===== src/rtl/seg7_to_hex_decoder_if.sv =====
// Result channel of the 7-segment to hex decoder.
// Handshake: hex_valid rises with the result and holds it steady until a clock edge sees
// hex_valid && hex_ready; that edge is the transfer. hex_ready is ignored while hex_valid is low.
interface seg7_to_hex_decoder_if;
   logic       hex_valid;
   logic       hex_ready;
   logic [3:0] hex_data;
   logic       hex_err;
   logic       hex_blank;

   modport master (output hex_valid, output hex_data, output hex_err, output hex_blank,
                   input hex_ready);
   modport slave  (input hex_valid, input hex_data, input hex_err, input hex_blank,
                   output hex_ready);
endinterface


===== src/rtl/seg7_to_hex_decoder.sv =====
// Recovers a hex digit from a debounced active-low 7-segment pattern and hands it over by valid/ready.
// Optional macro SEG7_DEC_ERRCNT_EN adds an 8-bit saturating count of accepted illegal patterns.
module seg7_to_hex_decoder #(
   parameter int STABLE_SAMPLES = 4,
   parameter int CNT_W          = 4
) (
   input  logic                        clk,
   input  logic                        reset,
   input  logic [6:0]                  seg_in,
   input  logic                        seg_strobe,
   seg7_to_hex_decoder_if.master       hex,
   output logic                        busy,
   output logic [1:0]                  state_dbg
`ifdef SEG7_DEC_ERRCNT_EN
   ,
   output logic [7:0]                  err_count
`endif
);

   typedef enum logic [1:0] {IDLE = 2'd0, SETTLE = 2'd1, PRESENT = 2'd2, HOLD = 2'd3} state_t;

   state_t           state_q, state_d;
   logic [6:0]       cand_q, cand_d;
   logic [6:0]       last_q, last_d;
   logic [CNT_W-1:0] cnt_q, cnt_d;
   logic [CNT_W:0]   cnt_inc;
   logic             valid_q, valid_d;
   logic [3:0]       data_q, data_d;
   logic             err_q, err_d;
   logic             blank_q, blank_d;
   logic             busy_q;
   logic [5:0]       dec;
   logic             accept;

   // Result encoding {err, blank, data}; anything not blank and not in the table is an error.
   function automatic logic [5:0] decode(input logic [6:0] s);
      case (s)
         7'b1000000: decode = 6'h00;
         7'b1111001: decode = 6'h01;
         7'b0100100: decode = 6'h02;
         7'b0110000: decode = 6'h03;
         7'b0011001: decode = 6'h04;
         7'b0010010: decode = 6'h05;
         7'b0000010: decode = 6'h06;
         7'b1111000: decode = 6'h07;
         7'b0000000: decode = 6'h08;
         7'b0011000: decode = 6'h09;
         7'b0001000: decode = 6'h0A;
         7'b0000011: decode = 6'h0B;
         7'b1000110: decode = 6'h0C;
         7'b0100001: decode = 6'h0D;
         7'b0000110: decode = 6'h0E;
         7'b0001110: decode = 6'h0F;
         7'b1111111: decode = 6'b01_0000;
         default:    decode = 6'b10_0000;
      endcase
   endfunction

   assign dec     = decode(cand_q);
   assign cnt_inc = {1'b0, cnt_q} + {{CNT_W{1'b0}}, 1'b1};
   assign accept  = valid_q && hex.hex_ready;

   always_ff @(posedge clk or posedge reset) begin
      if (reset) state_q <= IDLE;
      else       state_q <= state_d;
   end

   always_comb begin
      state_d = state_q;
      cand_d  = cand_q;
      last_d  = last_q;
      cnt_d   = cnt_q;
      valid_d = valid_q;
      data_d  = data_q;
      err_d   = err_q;
      blank_d = blank_q;
      case (state_q)
         IDLE: begin
            if (seg_strobe) begin
               cand_d  = seg_in;
               cnt_d   = {{(CNT_W-1){1'b0}}, 1'b1};
               state_d = SETTLE;
            end
         end
         SETTLE: begin
            if (seg_strobe) begin
               if (seg_in == cand_q) begin
                  cnt_d = cnt_inc[CNT_W-1:0];
                  if (cnt_inc == (CNT_W+1)'(STABLE_SAMPLES)) begin
                     err_d   = dec[5];
                     blank_d = dec[4];
                     data_d  = dec[3:0];
                     valid_d = 1'b1;
                     state_d = PRESENT;
                  end
               end else begin
                  cand_d = seg_in;
                  cnt_d  = {{(CNT_W-1){1'b0}}, 1'b1};
               end
            end
         end
         PRESENT: begin
            if (accept) begin
               valid_d = 1'b0;
               last_d  = cand_q;
               state_d = HOLD;
            end
         end
         HOLD: begin
            // Re-arm only on a pattern change so one digit is never reported twice in a row.
            if (seg_strobe && (seg_in != last_q)) begin
               cand_d  = seg_in;
               cnt_d   = {{(CNT_W-1){1'b0}}, 1'b1};
               state_d = SETTLE;
            end
         end
         default: state_d = IDLE;
      endcase
   end

   always_ff @(posedge clk or posedge reset) begin
      if (reset) begin
         cand_q  <= 7'h7F;
         last_q  <= 7'h7F;
         cnt_q   <= '0;
         valid_q <= 1'b0;
         data_q  <= 4'h0;
         err_q   <= 1'b0;
         blank_q <= 1'b0;
         busy_q  <= 1'b0;
      end else begin
         cand_q  <= cand_d;
         last_q  <= last_d;
         cnt_q   <= cnt_d;
         valid_q <= valid_d;
         data_q  <= data_d;
         err_q   <= err_d;
         blank_q <= blank_d;
         busy_q  <= (state_d == SETTLE) || (state_d == PRESENT);
      end
   end

`ifdef SEG7_DEC_ERRCNT_EN
   logic [7:0] err_cnt_q;
   always_ff @(posedge clk or posedge reset) begin
      if (reset)                                    err_cnt_q <= 8'h00;
      else if (accept && err_q && err_cnt_q != 8'hFF) err_cnt_q <= err_cnt_q + 8'h01;
   end
   assign err_count = err_cnt_q;
`endif

   assign hex.hex_valid = valid_q;
   assign hex.hex_data  = data_q;
   assign hex.hex_err   = err_q;
   assign hex.hex_blank = blank_q;
   assign busy          = busy_q;
   assign state_dbg     = state_q;

endmodule


===== src/flat_wrapper.sv =====
// flat-port wrapper written by rule: the top's interface ports become plain ports
module seg7_to_hex_decoder_flat 
#(
   parameter int STABLE_SAMPLES = 4,
   parameter int CNT_W          = 4
)
  (clk, reset, seg_in, seg_strobe, busy, state_dbg, hex_hex_valid, hex_hex_data, hex_hex_err, hex_hex_blank, hex_hex_ready);
  seg7_to_hex_decoder_if hex_i ();
  input  logic clk;
  input  logic reset;
  input  logic [6:0] seg_in;
  input  logic seg_strobe;
  output logic busy;
  output logic [1:0] state_dbg;
  output wire logic [$bits(hex_i.hex_valid)-1:0] hex_hex_valid;
  output wire logic [$bits(hex_i.hex_data)-1:0] hex_hex_data;
  output wire logic [$bits(hex_i.hex_err)-1:0] hex_hex_err;
  output wire logic [$bits(hex_i.hex_blank)-1:0] hex_hex_blank;
  input wire logic [$bits(hex_i.hex_ready)-1:0] hex_hex_ready;
  assign hex_hex_valid = hex_i.hex_valid;
  assign hex_hex_data = hex_i.hex_data;
  assign hex_hex_err = hex_i.hex_err;
  assign hex_hex_blank = hex_i.hex_blank;
  assign hex_i.hex_ready = hex_hex_ready;
  seg7_to_hex_decoder #(.STABLE_SAMPLES(STABLE_SAMPLES), .CNT_W(CNT_W)) u_core (.clk(clk), .reset(reset), .seg_in(seg_in), .seg_strobe(seg_strobe), .hex(hex_i), .busy(busy), .state_dbg(state_dbg));
endmodule

===== config.mk =====
export PLATFORM = ihp-sg13g2
export DESIGN_NAME = seg7_to_hex_decoder_flat
export DESIGN_NICKNAME = d
export VERILOG_FILES = /design/src/rtl/seg7_to_hex_decoder_if.sv /design/src/rtl/seg7_to_hex_decoder.sv /design/src/flat_wrapper.sv
export SDC_FILE = /design/constraint.sdc
export NUM_CORES = 1
export LEC_CHECK = 0
export ABC_AREA = 0
export BUFFER_PORTS_ARGS = -buffer_cell sg13g2_buf_2
export CORE_MARGIN = 30
export CORE_UTILIZATION = 45
export CTS_BUF_LIST = sg13g2_buf_4
export CTS_CLUSTER_SIZE = 6
export DETAILED_ROUTE_END_ITERATION = 7
export GPL_ROUTABILITY_DRIVEN = 0
export PLACE_DENSITY_LB_ADDON = 0.2
export SYNTH_ARGS = -nofsm -noshare
export SYNTH_HDL_FRONTEND = slang
export SYNTH_SLANG_ARGS = --single-unit
export TNS_END_PERCENT = 10

===== constraint.sdc =====
create_clock -name clk -period 1.6 [get_ports clk]
set_input_delay 0.08 -clock clk [delete_from_list [all_inputs] [get_ports clk]]
set_output_delay 0.08 -clock clk [all_outputs]
set_load 0.01 [all_outputs]

==> impl_metrics.env, run 1 <==
export IMPL_fin_util_pct=51.05
export IMPL_metal4WireLength_um=99
export IMPL_postSynthNetCount=205
export IMPL_synth_top_cell_area_share_pct=44.29
export IMPL_number_of_max_fanout_violations_in_the_final_report=0
export IMPL_worstMarginPinSlew_ns=0.3357
export IMPL_detailedPlacementHpwl_um=4579
export IMPL_cts_hold_buffers=0
export IMPL_coreArea_um2=6554
export IMPL_worst_clock_skew_ns=0.004533
export IMPL_io_buffers=20
export IMPL_area_growth_synth_to_final_pct=8.026
export IMPL_detail_route_wirelength_metal2_um=2852
export IMPL_run_status="completed"
export IMPL_syn_instance_count=194
export IMPL_drt_first_pass_iters=4
export IMPL_cts_max_level=2
export IMPL_ioPinCount=21
export IMPL_timing_setup_critical_path_class="reg -> reg"
export IMPL_first_global_vias=1501
export IMPL_period_share_pct=86.63
export IMPL_startpoint_class="register"
export IMPL_grt_use_total_pct=3.907
export IMPL_post_drt_wl_per_cell_um=25.88
export IMPL_tritoncts="built"
export IMPL_cap_viol_max_count=0
export IMPL_leakage_component_of_the_power_uw=0.2163
export IMPL_number_of_gates_resized_after_cts=0
export IMPL_setup_tns_ns=0
export IMPL_cts_repair_timing_setup_buffer_count=0
export IMPL_wl_metal3_um=2820
export IMPL_finalHoldViolations=0
export IMPL_cts_sinks=28
export IMPL_synthTopCellsByArea="sg13g2_dfrbpq_1, sg13g2_mux2_1, sg13g2_o21ai_1"
export IMPL_synthFlopType="sg13g2_dfrbpq_1"
export IMPL_fp_dieW_um=143.0
export IMPL_ranking_of_synthesized_cells_by_instance_count="sg13g2_dfrbpq_1, sg13g2_o21ai_1, sg13g2_nor3_1, sg13g2_nand2_1, sg13g2_nor2_1"
export IMPL_synth_largest_area_cell="sg13g2_dfrbpq_1"
export IMPL_syn_area_per_cell_um2=15.96
export IMPL_power_share_combinational_pct=11.8
export IMPL_maximum_number_of_buffers_from_clock_root_to_sink=2
export IMPL_post_synth_num_cell_types=25
export IMPL_net_switching_power_uw=264.6
export IMPL_switching_share_pct=18.92
export IMPL_hp_class="in -> reg"
export IMPL_power_clock_fraction_pct=18.4
export IMPL_tapcell_inserted=0
export IMPL_final_min_clock_period_ns=1.386
export IMPL_rsz0062_at_grt="false"
export IMPL_vdd_ir_drop_worst_mv=3.768
export IMPL_setup_violations=0
export IMPL_clkLatencyLatePin_ns=0.19
export IMPL_yosysWarningCount=1
export IMPL_die_h_um=143.0
export IMPL_global_route_overflow_total=0
export IMPL_post_synth_instance_area_um2=3097
export IMPL_detail_route_antenna_nets=0
export IMPL_grt_max_degree=9
export IMPL_powerDensity_nw_per_um2=417.9
export IMPL_cts_buffers=5
export IMPL_critPathArrivalTime_ns=1.46
export IMPL_clk_transition_reported_paths_ns=0.05
export IMPL_number_of_rows_in_the_core_area=21
export IMPL_postRouteWirelength_um=5772
export IMPL_timing_max_slew_rel_slack_pct=86.61
export IMPL_post_synth_top_count_cell="sg13g2_dfrbpq_1"
export IMPL_cell_internal_pwr_uw=1134
export IMPL_insertedDiodeCount=0
export IMPL_routed_via_density=6.650
export IMPL_vias=1483
export IMPL_wire_length_of_the_first_global_routing_pass_um=9079
export IMPL_yosysSeqAreaShare_pct=44.29
export IMPL_initial_utilization_pct=47.26
export IMPL_net_total_in_the_final_layout=236
export IMPL_power_sequential_fraction_pct=69.8
export IMPL_final_max_slew_viol_count=0
export IMPL_post_route_drc_count=0
export IMPL_post_route_cells_drive_above_1_share_pct=12.11
export IMPL_synth_register_bits=28
export IMPL_first_iter_violations=107
export IMPL_timing_critical_path_required_ns=1.67
export IMPL_kind_of_end_point_of_the_critical_path="register"
export IMPL_grt_antenna_before_repair=0
export IMPL_die_area_um2=20440
export IMPL_max_freq_mhz=721.5
export IMPL_cts_root_buffer="sg13g2_buf_4"
export IMPL_worst_hold_slack_ns=0.1135
export IMPL_path_max_fanout=8
==> per-stage QoR <==
step	instances	cell area, µm²	total power [µW]	setup slack (ns)
2_1_floorplan	194	3097	1107	0.4336
3_3_place_gp	218	3273	1145	0.2866
3_5_place_dp	218	3273	1151	0.2442
4_1_cts	223	3346	1405	0.2184
5_1_grt	223	3346	1443	0.1286
6_report	223	3346	1398	0.2140
==> cells by family (layout without fill, tap and decap cells) <==
family	after synthesis	in the layout	synth area share, %
XOR/XNOR	17	17	7.968
buffers and inverters	23	52	5.976
multiplexers	10	10	5.859
AO/OA/AOI/OAI	38	38	12.47
AND/OR/NAND/NOR	78	78	23.43
flip-flops	28	28	44.29
==> state kept, by name, summed over array words and instances, names as in the netlist <==
register              flops
u_core.busy               1
u_core.cand_q             7
u_core.cnt_q              4
u_core.hex.hex_blank      1
u_core.hex.hex_data       4
u_core.hex.hex_err        1
u_core.hex.hex_valid      1
u_core.last_q             7
u_core.state_dbg          2
==> power by group through the flow <==
| stage | Clock (µW) | Sequential, µW | Combinational (µW) |
|---|---|---|---|
| 2_1_floorplan | 0 | 977 | 129 |
| 3_3_place_gp | 0 | 987 | 159 |
| 3_5_place_dp | 0 | 988 | 163 |
| 4_1_cts | 266 | 975 | 164 |
| 5_1_grt | 283 | 978 | 182 |
| 6_report | 257 | 975 | 166 |
==> routing by layer <==
metal | part of all wire, % | GRT usage (%)
Metal2 | 49 | 8.904
Metal3 | 49 | 6.920
Metal4 | 1.7 | 0
Metal5 | 0 | 0
==> critical path, cell delays in order (launching register included) <==
cell and delay (ns):
sg13g2_dfrbpq_1 0.27, sg13g2_xnor2_1 0.12, sg13g2_or4_1 0.24, sg13g2_or4_1 0.30
sg13g2_buf_1 0.16, sg13g2_a21oi_1 0.10, sg13g2_a22oi_1 0.06
==> area by class of cell <==
type	count	area, µm²
Clock buffer	5	72.58
Fill cell	381	3208
Inverter	10	54.43
Multi-Input combinational cell	143	1540
Sequential cell	28	1372
Timing Repair Buffer	37	306.6
==> final timing paths <==
kind / start / endpoint / slack, ns / depth (start not counted)
max in group asynchronous: reset / u_core.last_q[4] / 0.98 / 4
setup / recovery: u_core.cand_q[3] / u_core.hex.hex_data[1] / 0.21 / 6
hold / removal: seg_in[2] / u_core.cand_q[2] / 0.11 / 3
hold reg to reg: u_core.hex.hex_data[2] / u_core.hex.hex_data[2] / 0.30 / 2
min in group asynchronous: reset / u_core.cnt_q[1] / 0.23 / 2
setup reg to reg: u_core.cand_q[3] / u_core.hex.hex_data[1] / 0.21 / 6
==> cells in the final DEF, fill, tap and decap left out <==
cell type / n
sg13g2_nor2b_1: 1
sg13g2_buf_2: 21
sg13g2_nand4_1: 7
sg13g2_dfrbpq_1: 28
sg13g2_or2_1: 3
sg13g2_and3_1: 2
sg13g2_a21oi_1: 6
sg13g2_nand3_1: 5
sg13g2_xnor2_1: 9
sg13g2_xor2_1: 8
sg13g2_nand2b_1: 7
sg13g2_nor4_1: 5
sg13g2_inv_1: 10
sg13g2_and2_1: 6
sg13g2_o21ai_1: 19
sg13g2_nand2_1: 11
sg13g2_nor3_2: 1
sg13g2_nor2_1: 11
sg13g2_buf_4: 5
sg13g2_mux2_1: 10
sg13g2_buf_1: 16
sg13g2_or4_1: 4
sg13g2_a221oi_1: 1
sg13g2_a21o_1: 8
sg13g2_nor3_1: 15
sg13g2_a22oi_1: 4
Note: power is estimated with default switching activity, not from simulation.
==> run 2, diff against run 1 <==
--- a/config.mk
+++ b/config.mk
@@ -9,5 +9,5 @@
 export BUFFER_PORTS_ARGS = -buffer_cell sg13g2_buf_2
 export CORE_MARGIN = 30
-export CORE_UTILIZATION = 45
+export CORE_UTILIZATION = 50
 export CTS_BUF_LIST = sg13g2_buf_4
 export CTS_CLUSTER_SIZE = 6
==> constraint.sdc (replaced) <==
create_clock -name clk -period 1.6 [get_ports clk]
set_input_delay 0.08 -clock clk [delete_from_list [all_inputs] [get_ports clk]]
set_output_delay 0.08 -clock clk [all_outputs]
set_load 0.1 [all_outputs]
==> run 2 against run 1 <==
  * Register-to-register slack about the same
  * Utilization increased by 5.5 points
  * Critical path type unchanged
  * First-iteration DRC count decreased by 23%
  * Flip-flop and latch count unchanged
  * Critical path depth unchanged
  * Total power increased by 0.43%
  * Global-route usage increased by 0.26 points
  * Via count increased by 0.47%
==> impl_metrics.env, run 2 (synthesis results as in run 1) <==
export IMPL_cts_root_buffer="sg13g2_buf_4"
export IMPL_hold_depth=3
export IMPL_run_status="completed"
export IMPL_totalPowerFinal_uw=1404
export IMPL_hold_start="seg_in[1]"
export IMPL_crit_reg2reg_capture="u_core.hex.hex_data[2]"
export IMPL_clkLatencyLatePin_ns=0.20
export IMPL_worst_r2r_path_depth=6
export IMPL_grt_max_degree=9
export IMPL_commonest_non_fill_non_tap_cells_in_the_layout="sg13g2_dfrbpq_1, sg13g2_buf_2, sg13g2_o21ai_1"
export IMPL_wl_metal3_um=2524
export IMPL_setup_violations=0
export IMPL_reg_top3="u_core.cand_q x7, u_core.last_q x7"
export IMPL_die_area_um2=19240
export IMPL_cts_buffers=5
export IMPL_r2r_start="u_core.cand_q[2]"
export IMPL_setup_worst_path_start="u_core.cand_q[2]"
export IMPL_regToRegSetupSlack_ns=0.21
export IMPL_vdd_ir_drop_worst_mv=2.855
export IMPL_critical_path_cell_by_cell="xnor2_1 > or4_1 > or4_1 > buf_1 > nor3_2 > a21oi_1"
export IMPL_post_route_drc_count=0
export IMPL_worst_clock_skew_ns=0.008875
export IMPL_cts_hold_buffers=0
export IMPL_detail_route_antenna_nets=0
export IMPL_number_of_gates_resized_after_cts=0
export IMPL_power_share_combinational_pct=11.7
export IMPL_timing_max_slew_rel_slack_pct=86.02
export IMPL_global_route_overflow_total=0
export IMPL_switching_share_pct=19.31
export IMPL_grt_antenna_before_repair=0
export IMPL_cts_sinks=28
export IMPL_grt_use_total_pct=4.166
export IMPL_startpoint_class="register"
export IMPL_stdcell_count=223
export IMPL_kind_of_end_point_of_the_critical_path="register"
export IMPL_detail_route_wirelength_metal2_um=3150
export IMPL_ioPinCount=21
export IMPL_vias=1490
export IMPL_final_max_slew_viol_count=0
export IMPL_cell_internal_pwr_uw=1133
export IMPL_cts_repair_timing_setup_buffer_count=0
export IMPL_io_buffers=20
export IMPL_postRouteWirelength_um=5840
export IMPL_area_growth_synth_to_final_pct=7.967
export IMPL_drt_first_pass_iters=4
export IMPL_power_sequential_fraction_pct=69.5
export IMPL_finalHoldViolations=0
export IMPL_first_global_vias=1510
export IMPL_timing_setup_critical_path_class="reg -> reg"
export IMPL_power_clock_fraction_pct=18.8
export IMPL_first_iter_violations=82
export IMPL_post_route_cells_drive_above_1_share_pct=11.66
export IMPL_setup_tns_ns=0
export IMPL_cap_viol_max_count=0
export IMPL_net_switching_power_uw=271.2
export IMPL_powerDensity_nw_per_um2=420.0
export IMPL_critical_path_slowest_cell="sg13g2_or4_1"
export IMPL_clk_transition_reported_paths_ns=0.05
export IMPL_wire_length_of_the_first_global_routing_pass_um=9489
export IMPL_leakage_component_of_the_power_uw=0.1720
export IMPL_timing_critical_path_required_ns=1.67
export IMPL_number_of_max_fanout_violations_in_the_final_report=0
export IMPL_critical_path_top_delay_family="simple AND/OR/NAND/NOR gates"
export IMPL_path_common_cell="sg13g2_or4_1"
export IMPL_net_total_in_the_final_layout=236
export IMPL_rsz0062_at_grt="false"
export IMPL_metal4WireLength_um=165
export IMPL_worstMarginPinSlew_ns=0.3507
export IMPL_maximum_number_of_buffers_from_clock_root_to_sink=2
export IMPL_die_h_um=138.7
export IMPL_critPathArrivalTime_ns=1.47
export IMPL_coreArea_um2=5915
export IMPL_tritoncts="built"
export IMPL_period_share_pct=87.18
export IMPL_path_buf_inv=1
export IMPL_hp_class="in -> reg"
export IMPL_min_to="u_core.cand_q[1]"
export IMPL_initial_utilization_pct=52.36
export IMPL_tapcell_inserted=0
export IMPL_number_of_rows_in_the_core_area=20
export IMPL_post_drt_wl_per_cell_um=26.19
export IMPL_max_freq_mhz=716.9
export IMPL_path_max_fanout=7
export IMPL_place_inst=218
export IMPL_detailedPlacementHpwl_um=4569
export IMPL_routed_via_density=6.682
export IMPL_cts_max_level=2
export IMPL_most_frequent_standard_cell_in_the_layout_excluding_fill_and_tap_cells="sg13g2_dfrbpq_1"
export IMPL_delay_contributed_by_the_slowest_stage_of_the_critical_path_ns=0.30
export IMPL_fp_dieW_um=138.7
export IMPL_final_min_clock_period_ns=1.395
export IMPL_insertedDiodeCount=0
## run 2: cell count changes in the layout (fill, tap and decap cells not counted)
cell          change
sg13g2_buf_1      +1
sg13g2_buf_2      -1
## run 2: layout make-up
cell class,instances,area (µm²)
clock buffers,5,72.58
fillers,342,2571
inverters,10,54.43
multi-input cells,143,1540
flip-flops and latches,28,1372
repair buffers,37,304.8
## run 2: worst max-delay path by stage
stage	end	slack, ns	cells past startpoint
floorplan	u_core.hex.hex_blank	0.19	5
global placement	u_core.hex.hex_data[2]	0.28	6
detailed placement	u_core.hex.hex_data[2]	0.20	6
CTS	u_core.hex.hex_data[2]	0.20	6
global route	u_core.hex.hex_data[2]	0.11	6
finish	u_core.hex.hex_data[2]	0.21	6
## run 2: per-stage QoR
step                      hold slack (ns)  instance area [µm²]  utilization [%]  setup slack (ns)
after floorplan                    0.2094                 3097                -            0.1936
after global placement             0.2803                 3271            55.31            0.2773
after detailed placement           0.2881                 3271            55.31            0.1991
after CTS                          0.1021                 3344            56.53            0.1962
after global routing               0.1047                 3344            56.53            0.1102
final                              0.1089                 3344            56.53            0.2051
## run 2: layer usage
| metal | track usage (%) | part of all wire [%] | up-vias |
|---|---|---|---|
| Metal1 | - | - | 762 |
| Metal3 | 6.489 | 43 | 39 |
| Metal5 | 0 | 0 | - |
| Metal4 | 0.07001 | 2.8 | 0 |
| Metal2 | 10.57 | 54 | 689 |
## run 2: tightest hold or removal path, stage by stage
cell           delay, ns
sg13g2_buf_2        0.07
sg13g2_nor3_1       0.05
sg13g2_a21o_1       0.07
## run 2: power by group through the flow
stage	Combinational, µW	Sequential [µW]	Clock, µW
6_report	165	976	264
3_3_place_gp	156	989	0
3_5_place_dp	162	989	0
4_1_cts	163	976	271
2_1_floorplan	129	978	0
5_1_grt	181	977	293
==> run 3, diff against run 2 <==
CTS_CLUSTER_DIAMETER = 100   (was not set)
PLACE_DENSITY = 0.83   (was not set)
PLACE_DENSITY_LB_ADDON = not set   (was 0.2)
==> run 3 against run 2 <==
  * Sequential power is essentially flat
  * Register-to-register slack hardly changed
  * Combinational power hardly changed
  * Flip-flop and latch count unchanged
  * Fmax is 0.13% higher
  * Setup slack better by 0.0018 ns
  * Critical path depth unchanged
  * Via count down 2.3%
  * Clock power decreased by 4%
  * Highest routed layer unchanged
==> impl_metrics.env, run 3 (synthesis results as in run 1) <==
export IMPL_hold_start="seg_in[4]"
export IMPL_critical_path_cell_by_cell="xnor2_1 > or4_1 > or4_1 > buf_1 > and2_1 > a21o_1"
export IMPL_final_min_clock_period_ns=1.393
export IMPL_vias=1456
export IMPL_timing_setup_critical_path_class="reg -> reg"
export IMPL_finalInstanceArea_um2=3344
export IMPL_initial_utilization_pct=52.36
export IMPL_grt_use_total_pct=3.869
export IMPL_finalHoldViolations=0
export IMPL_cts_buffers=5
export IMPL_setup_worst_path_start="u_core.cand_q[3]"
export IMPL_global_route_overflow_total=0
export IMPL_max_freq_mhz=717.8
export IMPL_worst_r2r_path_depth=6
export IMPL_reg_top3="u_core.cand_q x7, u_core.last_q x7"
export IMPL_leakage_component_of_the_power_uw=0.1736
export IMPL_die_area_um2=19240
export IMPL_delay_contributed_by_the_slowest_stage_of_the_critical_path_ns=0.29
export IMPL_net_switching_power_uw=260.0
export IMPL_cts_root_buffer="sg13g2_buf_4"
export IMPL_totalPowerFinal_uw=1394
export IMPL_insertedDiodeCount=0
export IMPL_cts_max_level=2
export IMPL_cts_sinks=28
export IMPL_number_of_rows_in_the_core_area=20
export IMPL_cell_internal_pwr_uw=1134
export IMPL_run_status="completed"
export IMPL_cts_hold_buffers=0
export IMPL_post_route_drc_count=0
export IMPL_detailedPlacementHpwl_um=4397
export IMPL_io_buffers=20
export IMPL_post_route_cells_drive_above_1_share_pct=11.66
export IMPL_timing_max_slew_rel_slack_pct=87.15
export IMPL_maximum_number_of_buffers_from_clock_root_to_sink=2
export IMPL_drt_first_pass_iters=4
export IMPL_coreArea_um2=5915
export IMPL_vdd_ir_drop_worst_mv=5.905
export IMPL_power_sequential_fraction_pct=69.9
export IMPL_worstMarginPinSlew_ns=0.3223
export IMPL_wire_length_of_the_first_global_routing_pass_um=8740
export IMPL_grt_max_degree=9
export IMPL_ioPinCount=21
export IMPL_post_drt_wl_per_cell_um=24.58
export IMPL_power_share_combinational_pct=11.9
export IMPL_number_of_inserted_filler_cells_in_the_final_layout=335
export IMPL_grt_antenna_before_repair=0
export IMPL_critPathArrivalTime_ns=1.48
export IMPL_cap_viol_max_count=0
export IMPL_r2r_start="u_core.cand_q[3]"
export IMPL_kind_of_end_point_of_the_critical_path="register"
export IMPL_area_growth_synth_to_final_pct=7.967
export IMPL_powerDensity_nw_per_um2=416.8
export IMPL_worst_clock_skew_ns=0.005121
export IMPL_final_max_slew_viol_count=0
export IMPL_postRouteWirelength_um=5481
export IMPL_hp_class="in -> reg"
export IMPL_first_global_vias=1419
export IMPL_setup_violations=0
export IMPL_detail_route_antenna_nets=0
export IMPL_clk_transition_reported_paths_ns=0.05
export IMPL_most_frequent_standard_cell_in_the_layout_excluding_fill_and_tap_cells="sg13g2_dfrbpq_1"
export IMPL_path_common_cell="sg13g2_or4_1"
export IMPL_critical_path_slowest_cell="sg13g2_or4_1"
export IMPL_number_of_max_fanout_violations_in_the_final_report=0
export IMPL_cts_repair_timing_setup_buffer_count=0
export IMPL_postPlaceCellArea_um2=3271
export IMPL_power_clock_fraction_pct=18.2
export IMPL_setup_tns_ns=0
export IMPL_net_total_in_the_final_layout=236
export IMPL_commonest_non_fill_non_tap_cells_in_the_layout="sg13g2_dfrbpq_1, sg13g2_buf_2, sg13g2_o21ai_1"
export IMPL_rsz0062_at_grt="false"
export IMPL_switching_share_pct=18.66
export IMPL_hold_depth=3
export IMPL_startpoint_class="register"
export IMPL_fp_dieW_um=138.7
export IMPL_number_of_gates_resized_after_cts=0
export IMPL_first_iter_violations=66
export IMPL_timing_critical_path_required_ns=1.68
export IMPL_tapcell_inserted=0
export IMPL_path_max_fanout=8
export IMPL_die_h_um=138.7
export IMPL_period_share_pct=87.07
export IMPL_routed_via_density=6.529
export IMPL_clkLatencyLatePin_ns=0.19
export IMPL_tritoncts="built"
-- run 3: cell counts in the layout (fill, tap and decap cells not counted) --
Identical to the previous run, type by type.
-- run 3: power groups by stage --
stage / logic (µW) / registers, µW / clock network [µW]
after floorplan: 129 / 978 / 0
after global placement: 161 / 985 / 0
after detailed placement: 162 / 987 / 0
after CTS: 163 / 974 / 262
after global routing: 181 / 976 / 283
final: 165 / 974 / 254
-- run 3: worst max-delay path: cells and delay by family (launching register included) --
kind            cells  cell delay (ns)
compound gates      1             0.10
xor+xnor            1             0.12
buf+inv             1             0.18
flops               1             0.26
simple gates        3             0.63
-- run 3: through the flow --
stage / cells / hold slack (ns) / utilization [%] / setup WS [ns]
6_report: 223 / 0.1128 / 56.53 / 0.2068
5_1_grt: 223 / 0.1008 / 56.53 / 0.1372
3_3_place_gp: 218 / 0.2794 / 55.31 / 0.2743
3_5_place_dp: 218 / 0.2873 / 55.31 / 0.2431
2_1_floorplan: 194 / 0.2094 / - / 0.1936
4_1_cts: 223 / 0.1032 / 56.53 / 0.2192
-- run 3: area by class of cell --
| type | count | area [µm²] | area share (%) |
|---|---|---|---|
| clock buffer | 5 | 72.58 | 2.170 |
| inverter | 10 | 54.43 | 1.628 |
| multi-input combinational | 143 | 1540 | 46.07 |
| sequential | 28 | 1372 | 41.02 |
| timing repair buffer | 37 | 304.8 | 9.116 |
-- run 3: layer usage --
metal	share of wire, %	up-vias	wire, µm	GRT usage [%]
Metal1	-	761	-	-
Metal2	54	661	2983	10.08
Metal3	43	34	2382	5.873
Metal4	2.1	0	115	0
Metal5	0	-	0	0
-- run 3: path summary, 6_finish.rpt --
kind | to | slack [ns]
max in group asynchronous | u_core.hex.hex_data[1] | 1.07
worst max register to register | u_core.hex.hex_err | 0.21
worst max-delay path | u_core.hex.hex_err | 0.21
worst min-delay path | u_core.cand_q[4] | 0.11
min in group asynchronous | u_core.busy | 0.20
worst min register to register | u_core.hex.hex_data[3] | 0.29
